===== src/rtl/mem_stage.sv =====
// Memory-access stage: data-memory request/ack handshake, upstream stall, branch resolve, MEM/WB register.
// Optional build macro MEM_TIMEOUT_EN adds a WAIT timeout counter and sticky MEM_ERROR flag.
module mem_stage #(
  parameter int unsigned TIMEOUT_CYCLES = 255
) (
  input  logic        CLK,
  input  logic        RESET,
  input  logic [63:0] ALU_VAL_IN,
  input  logic [63:0] RT_READ_IN,
  input  logic [63:0] BRANCH_IN,
  input  logic        ZERO_IN,
  input  logic [4:0]  REG_DESTINATION_IN,
  input  logic        REGWRITE_IN,
  input  logic        MEM2REG_IN,
  input  logic        MEMWRITE_IN,
  input  logic        MEMREAD_IN,
  input  logic        BRANCH_ZERO_IN,
  output logic        DMEM_REQ,
  output logic        DMEM_WE,
  output logic [63:0] DMEM_ADDR,
  output logic [63:0] DMEM_WDATA,
  input  logic        DMEM_ACK,
  input  logic [63:0] DMEM_RDATA,
  output logic        STALL,
  output logic        PCSRC,
  output logic [63:0] BRANCH_TARGET_OUT,
  output logic [63:0] READ_DATA_OUT,
  output logic [63:0] ALU_VAL_OUT,
  output logic [4:0]  REG_DESTINATION_OUT,
  output logic        REGWRITE_OUT,
  output logic        MEM2REG_OUT,
  output logic        MEM_ERROR
);

  localparam logic [1:0] S_IDLE = 2'd0;
  localparam logic [1:0] S_WAIT = 2'd1;
  localparam logic [1:0] S_DONE = 2'd2;

  if (TIMEOUT_CYCLES == 0) begin : g_bad_timeout
    $error("TIMEOUT_CYCLES must be nonzero");
  end

  logic [1:0]  r_state;
  logic [1:0]  w_next;
  logic        w_memop;
  logic        w_busy;
  logic        w_tmo;
  logic        w_drop_wb;
  logic [63:0] r_rdata;
  logic [63:0] r_read;
  logic [63:0] r_alu;
  logic [4:0]  r_dst;
  logic        r_regw;
  logic        r_m2r;

  assign w_memop = MEMREAD_IN | MEMWRITE_IN;
  // Gated by RESET so the handshake drops immediately on an async reset
  assign w_busy  = RESET & (((r_state == S_IDLE) & w_memop) | (r_state == S_WAIT));

`ifdef MEM_TIMEOUT_EN
  localparam int unsigned CW = $clog2(TIMEOUT_CYCLES + 1);
  logic [CW-1:0] r_cnt;
  logic          r_tmo;
  logic          r_err;

  assign w_tmo = w_busy & (r_state == S_WAIT) & ~DMEM_ACK & (r_cnt == CW'(TIMEOUT_CYCLES - 1));

  always_ff @(posedge CLK or negedge RESET) begin
    if (!RESET) begin
      r_cnt <= '0;
      r_tmo <= 1'b0;
      r_err <= 1'b0;
    end else begin
      if (r_state != S_WAIT) r_cnt <= '0;
      else if (!DMEM_ACK) r_cnt <= r_cnt + CW'(1);
      if (w_tmo) begin
        r_tmo <= 1'b1;
        r_err <= 1'b1;
      end else if (r_state == S_DONE) begin
        r_tmo <= 1'b0;
      end
    end
  end

  assign w_drop_wb = r_tmo;
  assign MEM_ERROR = r_err;
`else
  assign w_tmo     = 1'b0;
  assign w_drop_wb = 1'b0;
  assign MEM_ERROR = 1'b0;
`endif

  always_comb begin
    w_next = r_state;
    case (r_state)
      S_IDLE:  if (w_memop) w_next = DMEM_ACK ? S_DONE : S_WAIT;
      S_WAIT:  if (DMEM_ACK || w_tmo) w_next = S_DONE;
      S_DONE:  w_next = S_IDLE;
      default: w_next = S_IDLE;
    endcase
  end

  always_ff @(posedge CLK or negedge RESET) begin
    if (!RESET) begin
      r_state <= S_IDLE;
      r_rdata <= '0;
    end else begin
      r_state <= w_next;
      // A combined read+write is treated as a write, so its load data is zero
      if (w_busy && DMEM_ACK) r_rdata <= MEMWRITE_IN ? '0 : DMEM_RDATA;
      else if (w_tmo)         r_rdata <= '0;
    end
  end

  always_ff @(posedge CLK or negedge RESET) begin
    if (!RESET) begin
      r_read <= '0;
      r_alu  <= '0;
      r_dst  <= '0;
      r_regw <= 1'b0;
      r_m2r  <= 1'b0;
    end else if (w_busy) begin
      r_regw <= 1'b0;
      r_m2r  <= 1'b0;
    end else begin
      r_read <= (r_state == S_DONE) ? r_rdata : '0;
      r_alu  <= ALU_VAL_IN;
      r_dst  <= REG_DESTINATION_IN;
      r_regw <= REGWRITE_IN & ~w_drop_wb;
      r_m2r  <= MEM2REG_IN;
    end
  end

  assign DMEM_REQ            = w_busy;
  assign STALL               = w_busy;
  assign DMEM_WE             = w_busy & MEMWRITE_IN;
  assign DMEM_ADDR           = ALU_VAL_IN;
  assign DMEM_WDATA          = RT_READ_IN;
  assign PCSRC               = RESET & BRANCH_ZERO_IN & ZERO_IN & ~w_busy;
  assign BRANCH_TARGET_OUT   = BRANCH_IN;
  assign READ_DATA_OUT       = r_read;
  assign ALU_VAL_OUT         = r_alu;
  assign REG_DESTINATION_OUT = r_dst;
  assign REGWRITE_OUT        = r_regw;
  assign MEM2REG_OUT         = r_m2r;

endmodule


===== config.mk =====
export PLATFORM = ihp-sg13g2
export DESIGN_NAME = mem_stage
export DESIGN_NICKNAME = d
export VERILOG_FILES = /design/src/rtl/mem_stage.sv
export SDC_FILE = /design/constraint.sdc
export NUM_CORES = 1
export LEC_CHECK = 0
export ABC_AREA = 1
export BUFFER_PORTS_ARGS = -buffer_cell sg13g2_buf_4
export CAP_MARGIN = 40
export CORE_MARGIN = 20
export CORE_UTILIZATION = 38
export CTS_BUF_LIST = sg13g2_buf_16
export CTS_CLUSTER_DIAMETER = 30
export DETAILED_ROUTE_END_ITERATION = 7
export PLACE_DENSITY = 0.68
export SYNTH_ARGS = -nofsm -noshare
export SYNTH_HDL_FRONTEND = slang
export SYNTH_SLANG_ARGS = --single-unit

===== constraint.sdc =====
create_clock -name CLK -period 1.6 [get_ports CLK]
set_input_delay 0.08 -clock CLK [delete_from_list [all_inputs] [get_ports CLK]]
set_output_delay 0.08 -clock CLK [all_outputs]
set_load 0.01 [all_outputs]

After elaboration in Yosys (flattened, before gate mapping):

Index checks and enable logic that the tools add are counted.

* register bits after elaboration: 201
* input port bits: 270

* equal/unequal tests: 4
* mux-type cells: 9
* bitwise gates (word level): 9
* reductions and logical operators: 3

Operators by type and width (count)
* $mux W64: 3
* $and A1 B1 Y1: 6
* $mux W2: 3
* $ne A2 B2 Y1 const B: 2
* $pmux W2 S2: 1
* $eq A2 B1 Y1 const B: 1
* $eq A2 B2 Y1 const B: 1
* $logic_not A2 Y1: 1
* $mux W1: 2
* $or A1 B1 Y1: 2
* $reduce_and A2 Y1: 1
* $logic_and A1 B1 Y1: 1
* $not A1 Y1: 1

Depth between registers and ports, before layout:

Gate-level depths: netlist (run 1).

* depth in word-level cells: 6
* mapped depth: 8
* depth with buffers taken out: 5

Least setup slack after synthesis (run 1):

No wires, ideal clock.

* path type: reg-to-reg
* start: register r_state[1]
* end: register r_rdata[0]
* setup time: 118 ps
* data arrival time: 701 ps
* slack: 780 ps
* cell stages (with the launch flop): 7
* buffers on the path: 2
* period minus slack after synthesis: 820 ps
* cell sequence: dfrbpq_1 -> nor2_2 -> nand3_1 -> buf_8 -> buf_16 -> nand2_2 -> nand2_2

* cells in the longest elaborated chain, start to end: 5

Ends and longest elaborated chain
* start: declaration: line 43 `logic [1:0] r_state;`
* start signal: assignment: line 108 `r_state <= w_next;`
* $logic_not A2 Y1: line 58 `assign w_busy = RESET & (((r_state == S_IDLE) & w_memop) | (r_state == S_WAIT));`
* $and A1 B1 Y1: line 58
* $or A1 B1 Y1 *: line 58
* $and A1 B1 Y1 *: line 58
* $logic_and A1 B1 Y1 *: line 110 `if (w_busy && DMEM_ACK) r_rdata <= MEMWRITE_IN ? '0 : DMEM_RDATA;`
* end signal: assignment: line 110
* end: declaration: line 49 `logic [63:0] r_rdata;`

Every way passes the cells marked *; elsewhere a longest branch is shown, timed or not.
A chain may end at the register's enable or synchronous reset.

Worst setup path in the final report (run 1):

* start: input port RESET
* end: register r_rdata[48]

* cells in the longest elaborated chain, start to end: 2

Ends and longest elaborated chain
* start: declaration: line 7 `input logic RESET,`
* $and A1 B1 Y1: line 58
* $logic_and A1 B1 Y1: line 110

No other way between the ends.

==> results of run 1 <==
## state kept, by name, indices dropped and copies added, names as in the netlist
name                 flops
MEM2REG_OUT              1
r_state                  2
r_rdata                 64
REG_DESTINATION_OUT      5
READ_DATA_OUT           64
REGWRITE_OUT             1
ALU_VAL_OUT             64
## path summary, 6_finish.rpt
kind                                                to  depth (start not counted)           start
worst min-delay path                       r_rdata[28]                          5  DMEM_RDATA[28]
worst max-delay path                       r_rdata[48]                          9           RESET
worst max register to register             r_rdata[48]                          6      r_state[1]
worst min register to register             r_rdata[12]                          2     r_rdata[12]
min in group asynchronous              ALU_VAL_OUT[16]                          2           RESET
max in group asynchronous       REG_DESTINATION_OUT[1]                          6           RESET
## final cells by class
| type | instances | area share, % |
|---|---|---|
| Clock buffer | 82 | 13.7 |
| Sequential cell | 201 | 36.4 |
| Tie cell | 1 | 0.0268 |
| Multi-Input combinational cell | 536 | 17.8 |
| Clock inverter | 37 | 0.958 |
| Inverter | 201 | 4.06 |
| Timing Repair Buffer | 559 | 27.0 |
## worst max-delay path: stages
cell and delay [ns]:
dlygate4sd3_1 0.36, buf_4 0.12, inv_2 0.05, nor2_2 0.13
buf_1 0.19, buf_1 0.21, buf_1 0.22, nand4_1 0.17
nand2_2 0.06
## what timing repair did
| item | 4_1_cts | 5_1_grt |
|---|---|---|
| endpoints found under the setup margin | 0 | 3 |
| hold buffers | 77 | 1 |
| gates resized for setup | 0 | 2 |
| hold endpoints to repair | 77 | 1 |
## cells by family (layout without fill, tap and decap cells)
kind of cell | count (synthesis) | after routing
flops | 201 | 201
other cells | 1 | 1
buf+inv | 461 | 879
simple gates | 403 | 403
compound gates | 133 | 133
## routing by layer
layer | track usage (%) | up-vias | share of wire, %
Metal3 | 13.3 | 231 | 41
Metal2 | 23.2 | 3855 | 56
Metal5 | 0 | - | 0
Metal4 | 0.441 | 0 | 3.0
Metal1 | - | 4450 | -
## stage by stage
| stage | setup slack (ns) | hold WS, ns | total power [W] |
|---|---|---|---|
| after detailed placement | 0.264 | 0.160 | 0.00939 |
| final | 0.177 | 0.0281 | 0.0195 |
| after CTS | 0.0345 | 0.000829 | 0.0196 |
| after global routing | 0.0407 | 0.0110 | 0.0200 |
| after floorplan | 0.780 | 0.170 | 0.00866 |
| after global placement | 0.312 | 0.160 | 0.00936 |
## power breakdown
part / internal, W / switching [W]
registers: 0.00749 / 0.000218
clock network: 0.00752 / 0.00253
logic: 0.000921 / 0.000857
## cells in the mapped netlist (all sizes together)
cell type / instances / area [sq um]
buf: 260 / 2840
dfrbpq: 201 / 9850
inv: 201 / 1100
nand2: 264 / 2360
nand3: 2 / 18.1
nand4: 64 / 697
nor2: 69 / 512
nor2b: 3 / 27.2
nor3: 1 / 9.07
o21ai: 133 / 1210
tielo: 1 / 7.26
==> metrics.txt, run 1 <==
crit path DAT=1.59 ns; worst hold path type=in2reg; Mapped Area=18600 sq um; clock root cell=buf_16; Final Slew Violations=0; commonest non-fill, non-tap cells in the layout=buf_4 (347), inv_1 (211), dfrbpq_1 (201); crit path kind=in2reg; clk buf depth=3; slew margin rel.=90.2%; die area=68300 sq um; remaining antenna violation count=0; post-synthesis xor/xnor area fraction=0%; Metal3 WL=19800 um; share of cells above drive strength 1=36.4%; average size of a mapped cell=15.5 sq um; pins over their fanout limit=1; vias in the first global route=8909; final hold violations=0; Setup crit end kind=register; multiplexer share of the synthesized area=0%; global route overflow=0; routed wire length=47700 um; first-pass GRT wire length=69800 um; Worst-path clk slew=0.02 ns; Metal4 Wirelength=1440 um; R2R Setup Slk=0.29 ns; Wirelength per Cell=29.5 um; WL Metal2=26500 um; Post-Synthesis Net Count=1469; I/O Pins=602; routed vias/inst=5.28; Post-route DRC=0; gpl congestion=0.588; height of the die=261 um; CP Max Fanout=8; Worst Clk Skew=0.0100 ns; H-tree depth=4; register area share after synthesis=52.9%; # placed instances=1420; row cnt=57; compound-gate portion of the synthesized area=6.48%; CTS tree=done; ANT cells=0; failing checks=max-fanout violations; routed via count=8536; TritonRoute pass-1 iters=5; Final Cell Area=27100 sq um; Non-Filler Instances=1617; Layout Utilization=56.9%; Synth Warn #=1; WP data required=1.77 ns; largest net degree at the start of global routing=17; # setup viols final=0; clock latency at the later pin of the worst-skew pair=0.30 ns; RSZ-0062 raised after global routing=no; total CTS buffers=78; initial antenna violation count=0; post-synthesis simple-gate area fraction=19.4%; setup TNS=0 ns; Placement Cell Area=21800 sq um; postcts setup bufs=0; die width=261 um; overall routing resource usage=8.95%; FF/Latch Area=9850 sq um; filler instances=2471; cell count after synthesis=1199; Initial Util=39.1%; MaxCap Viol Count=0; maximum vdd drop=32.2 mV; largest family of logic cells by synthesized area=buffers and inverters; Initial DRC Count=449; Clock Sinks=201; port bufs=344; Yosys cell types=18; Max Clk Rate=703 MHz; Tapcells=0; min Tclk post-route=1.42 ns; CP startpoint kind=primary input; P_leak=1570 nW; worst slew pin tran=0.246 ns; Power Dens Cells=722 nW/um^2; Final Net Count=1848; number of synthesized register bits=201; post-DP HPWL=36400 um; status=complete, but fails checks; Multi-input gate area=4830 sq um; area grow syn2layout=45.4%; core area=47600 sq um; Tcrit/Tclk final=88.9%; commonest non-fill, non-tap cell in the layout=buf_4
(Power assumes the default switching activity.)
==> run 2, diff against run 1 <==
--- a/config.mk
+++ b/config.mk
@@ -17,3 +17,4 @@
 export SYNTH_ARGS = -nofsm -noshare
 export SYNTH_HDL_FRONTEND = slang
 export SYNTH_SLANG_ARGS = --single-unit
+export TNS_END_PERCENT = 100
==> constraint.sdc (replaced) <==
create_clock -name CLK -period 1.5 [get_ports CLK]
set_input_delay 0.075 -clock CLK [delete_from_list [all_inputs] [get_ports CLK]]
set_output_delay 0.075 -clock CLK [all_outputs]
set_load 0.01 [all_outputs]
==> run 2 against run 1 <==
  * The run still ends with max-fanout violations unresolved
  * Wire length is 1.1% lower
  * Total power is 7.3% higher
  * Worst setup slack better by 0.032 ns
  * Clock power is 7% higher
  * Die area stayed put
  * Via count is 1.0% higher
  * Critical path depth is 2 lower
==> metrics.txt, run 2 (synthesis results as in run 1) <==
overall routing resource usage=8.91% (-0.042 points); CTS tree=done; H-tree depth=4 (unchanged); MaxCap Viol Count=0 (unchanged); port bufs=344 (unchanged); setup TNS=0 ns (unchanged); commonest non-fill, non-tap cells in the layout=buf_4 (347), inv_1 (215), dfrbpq_1 (201); Final Slew Violations=0 (unchanged); ANT cells=0 (unchanged); filler instances=2403 (-2.8%); RSZ-0062 raised after global routing=no; worst hold path type=in2reg; die width=261 um (unchanged); crit path DAT=1.22 ns (-0.37 ns); Initial DRC Count=394 (-12%); die area=68300 sq um (unchanged); WP data required=1.42 ns (-0.35 ns); core area=47600 sq um (unchanged); gpl congestion=0.583 (-0.85%); CP startpoint kind=register; clk buf depth=3 (unchanged); initial antenna violation count=0 (unchanged); # setup viols final=0 (unchanged); Worst Path Buf+Inv=3 (-3); largest net degree at the start of global routing=17 (unchanged); routing usage on Metal3=13.3% (about the same); TritonRoute pass-1 iters=4 (-1); Post-route DRC=0 (unchanged); total power=0.0210 W (+7.3%); clock latency at the later pin of the worst-skew pair=0.31 ns (about the same); commonest non-fill, non-tap cell in the layout=buf_4; Worst Clk Skew=0.0185 ns (+0.00849 ns); crit-path leading delay family=buffers and inverters; Placement Cell Area=21800 sq um (-0.23%); routed wire length=47200 um (-1.1%); failing checks=max-fanout violations; CP Max Fanout=8 (unchanged); Wirelength per Cell=28.7 um (-2.9%); Tapcells=0 (unchanged); Worst-path clk slew=0.02 ns (about the same); clock root cell=buf_16; Final Cell Area=27600 sq um (+2.0%); global route overflow=0 (unchanged); row cnt=57 (unchanged); Tcrit/Tclk final=86.1%; routed via count=8621 (+1.0%); slew margin rel.=88.9% (-1.3 points); P_leak=1550 nW (-1.2%); Max Clk Rate=775 MHz; Clock Sinks=201 (unchanged); busiest grt layer=Metal2; CP Cell Sequence=nor2_2 -> nand2_2 -> nand2_2 -> buf_2 -> inv_1 -> nor2_1 -> buf_4; height of the die=261 um (unchanged); first-pass GRT wire length=69600 um (-0.22%); R2R Setup Slk=0.23 ns (-0.06 ns); Power Dens Cells=759 nW/um^2 (+5.2%); Final Net Count=1873 (+1.4%); worst slew pin tran=0.278 ns (+0.0325 ns); min Tclk post-route=1.29 ns; worst hold slack=0.0249 ns (-0.00315 ns); critical path's slowest cell=dfrbpq_1; pins over their fanout limit=1 (unchanged); status=complete, but fails checks; vias in the first global route=9049 (+1.6%); post-DP HPWL=36200 um (-0.38%); Setup crit end kind=output pin; final hold violations=0 (unchanged); Crit path largest cell delay=0.19 ns (-0.17 ns); Initial Util=39.1% (unchanged); area grow syn2layout=48.3%; GR Metal2 Demand/Resource=22.9% (-0.24 points); share of cells above drive strength 1=35.9% (-0.48 points); crit path kind=reg2out; routed vias/inst=5.23 (-0.84%); total CTS buffers=76 (-2.6%); Worst path most repeated cell=nand2_2; I/O Pins=602 (unchanged); GR Metal4 Demand/Resource=0.479% (+0.038 points); remaining antenna violation count=0 (unchanged); maximum vdd drop=13.1 mV (-59%)
run 2: layout make-up:
type,count,area (sq um),area share (%)
clock inverters,40,308,1.12
tie cells,1,7.26,0.0263
repair buffers,586,7820,28.3
clock buffers,82,3720,13.5
inverters,201,1100,3.97
flip-flops and latches,201,9850,35.6
multi-input cells,536,4830,17.5
run 2: per-layer routing:
metal	routed length, um	up-vias
Metal1	-	4499
Metal2	26500	3933
Metal3	19600	189
Metal4	1100	0
Metal5	0	-
run 2: power breakdown:
group          switching [W]  internal, W
clock network        0.00275      0.00805
logic               0.000910      0.00103
registers           0.000234      0.00799
run 2: stage by stage:
step                util [%]  cells  setup slack (ns)
finish                  58.1   1647             0.209
global route            58.1   1647            0.0581
CTS                     57.4   1627            0.0719
detailed placement      45.8   1412             0.262
global placement        45.8   1412             0.307
floorplan                  -   1199             0.680
run 2: path summary, 6_finish.rpt:
kind | from | end | cells past startpoint
setup / recovery | r_state[0] | PCSRC | 7
hold / removal | DMEM_RDATA[4] | r_rdata[4] | 5
setup reg to reg | r_state[1] | r_rdata[54] | 5
hold reg to reg | r_rdata[11] | r_rdata[11] | 2
max in group asynchronous | RESET | r_rdata[16] | 5
min in group asynchronous | RESET | READ_DATA_OUT[33] | 2
run 2: timing repair:
action,4_1_cts,5_1_grt
resized for setup,1,0
hold endpoints to repair,95,17
pin swaps,0,1
setup endpoints to repair,1,3
setup buffers,0,3
hold buffers,93,17
run 2: worst reg2reg max path, delay by kind of cell (launching register included):
family        cells  stage delay, ns
buf+inv           2            0.64
simple gates      3            0.34
flops             1            0.19
==> run 3, diff against run 2 <==
--- a/config.mk
+++ b/config.mk
@@ -8,12 +8,14 @@
 export ABC_AREA = 1
 export BUFFER_PORTS_ARGS = -buffer_cell sg13g2_buf_4
 export CAP_MARGIN = 40
+export CELL_PAD_IN_SITES_DETAIL_PLACEMENT = 1
+export CELL_PAD_IN_SITES_GLOBAL_PLACEMENT = 1
 export CORE_MARGIN = 20
-export CORE_UTILIZATION = 38
+export CORE_UTILIZATION = 35
 export CTS_BUF_LIST = sg13g2_buf_16
 export CTS_CLUSTER_DIAMETER = 30
 export DETAILED_ROUTE_END_ITERATION = 7
-export PLACE_DENSITY = 0.68
+export PLACE_DENSITY_LB_ADDON = 0.1
 export SYNTH_ARGS = -nofsm -noshare
 export SYNTH_HDL_FRONTEND = slang
 export SYNTH_SLANG_ARGS = --single-unit
==> run 3 against run 2 <==
  * The flow still finishes with violations (max-fanout violations)
  * Clock power increased by 16%
  * Wire length increased by 7.8%
  * Non-clock buffer count fell by 7
  * Global-route usage is 0.062 points higher
  * Via count is 0.77% higher
  * First-iteration DRC count is 19% lower
  * Critical path depth did not move
  * Die area rose by 7.2%
  * Total power up 8.3%
  * Hold slack worse by 0.00063 ns
  * Clock skew is 0.012 ns lower
  * Design area up 1.9%
  * Critical endpoint unchanged
  * Highest routed layer is now Metal5
==> metrics.txt, run 3 (synthesis results as in run 1) <==
FF/Latch Area=9850 sq um (unchanged); first-pass GRT wire length=74500 um (+7.0%); CP Max Fanout=8 (unchanged); Initial DRC Count=320 (-19%); worst slew pin tran=0.269 ns (-0.00867 ns); Max Clk Rate=762 MHz (-1.6%); Tcrit/Tclk final=87.4% (+1.4 points); P_leak=1670 nW (+7.7%); height of the die=271 um (+3.6%); Final Slew Violations=0 (unchanged); CTS tree=done; Multi-input gate area=4830 sq um (unchanged); largest net degree at the start of global routing=17 (unchanged); filler instances=3299 (+37%); row cnt=60 (+5.3%); Worst-path clk slew=0.02 ns (about the same); failing checks=max-fanout violations; commonest non-fill, non-tap cells in the layout=buf_4 (348), inv_1 (215), dfrbpq_1 (201); area grow syn2layout=51.1%; routed via count=8687 (+0.77%); remaining antenna violation count=0 (unchanged); Setup crit end kind=output pin; WP data required=1.42 ns (about the same); vias in the first global route=9645 (+6.6%); initial antenna violation count=0 (unchanged); # setup viols final=0 (unchanged); Initial Util=35.6% (-3.5 points); crit path kind=reg2out; die width=271 um (+3.6%); pins over their fanout limit=1 (unchanged); die area=73300 sq um (+7.2%); share of cells above drive strength 1=36.6% (+0.71 points); setup TNS=0 ns (unchanged); worst hold slack=0.0243 ns (-0.000631 ns); core area=52300 sq um (+9.8%); Hold Path Depth=5 (unchanged); Power Dens Cells=807 nW/um^2 (+6.3%); clk buf depth=3 (unchanged); status=complete, but fails checks; r2r worst-path depth=8 (+3); post-DP HPWL=39000 um (+7.6%); I/O Pins=602 (unchanged); commonest non-fill, non-tap cell in the layout=buf_4; worst hold path type=in2reg; crit path DAT=1.24 ns (+0.02 ns); clock root cell=buf_16; min Tclk post-route=1.31 ns (+0.0208 ns); Worst Clk Skew=0.00621 ns (-0.0123 ns); total CTS buffers=86 (+13%); gpl congestion=0.568 (-2.5%); RSZ-0062 raised after global routing=no; TritonRoute pass-1 iters=4 (unchanged); final hold violations=0 (unchanged); clock latency at the later pin of the worst-skew pair=0.31 ns (about the same); maximum vdd drop=30.8 mV (+130%); Tapcells=0 (unchanged); routed vias/inst=5.25 (+0.22%); global route overflow=0 (unchanged); Clock Sinks=201 (unchanged); routed wire length=50900 um (+7.8%); ANT cells=0 (unchanged); overall routing resource usage=8.97% (+0.062 points); CP startpoint kind=register; port bufs=344 (unchanged); slew margin rel.=89.3% (+0.35 points); MaxCap Viol Count=0 (unchanged); Final Net Count=1876 (+0.16%); Post-route DRC=0 (unchanged); Wirelength per Cell=30.7 um (+7.2%); H-tree depth=4 (unchanged)
run 3: critical path: stages (launching register included):
cell and delay, ns:
dfrbpq_1 0.20, nor2_2 0.14, nand2_2 0.14, buf_8 0.12
buf_1 0.13, inv_2 0.08, nor2_1 0.05, buf_4 0.08
run 3: per-layer routing:
metal | wire length (um) | GRT usage [%]
Metal5 | 10 | 0
Metal4 | 639 | 0.260
Metal3 | 22600 | 14.2
Metal2 | 27700 | 22.3
run 3: where the power goes:
| group | total (W) | switching (W) | internal (W) |
|---|---|---|---|
| sequential | 0.00822 | 0.000228 | 0.00799 |
| clock | 0.0125 | 0.00306 | 0.00948 |
| combinational | 0.00194 | 0.000929 | 0.00101 |
| total | 0.0227 | 0.00422 | 0.0185 |
run 3: final cells by class:
| type | instances | area share (%) |
|---|---|---|
| multi-input cells | 536 | 17.2 |
| tie cells | 1 | 0.0258 |
| inverters | 201 | 3.91 |
| repair buffers | 579 | 27.2 |
| flip-flops and latches | 201 | 35.0 |
| clock buffers | 97 | 15.6 |
| clock inverters | 41 | 1.08 |
run 3: repair_timing:
item                       in CTS  in global routing
setup buffers                   0                  0
hold endpoints to repair       97                  1
gates resized for setup         0                  1
setup endpoints to repair       0                  1
hold buffers                   96                  1
run 3: worst paths after layout:
path	startpoint	end	slack [ns]
max in group asynchronous	RESET	r_rdata[20]	0.68
hold / removal	DMEM_RDATA[34]	r_rdata[34]	0.02
min in group asynchronous	RESET	READ_DATA_OUT[29]	0.09
setup / recovery	r_state[1]	PCSRC	0.19
setup reg to reg	r_state[0]	r_rdata[2]	0.27
hold reg to reg	r_rdata[15]	r_rdata[15]	0.28
run 3: through the flow:
step | util (%) | power [W] | setup slack [ns] | cell area, sq um | cells
2_1_floorplan | - | 0.00924 | 0.680 | 18600 | 1199
3_5_place_dp | 41.8 | 0.0101 | 0.277 | 21800 | 1421
4_1_cts | 53.8 | 0.0228 | 0.0906 | 28100 | 1655
6_report | 53.8 | 0.0227 | 0.188 | 28100 | 1656
3_3_place_gp | 41.8 | 0.0100 | 0.333 | 21800 | 1421
5_1_grt | 53.8 | 0.0233 | 0.0541 | 28100 | 1656
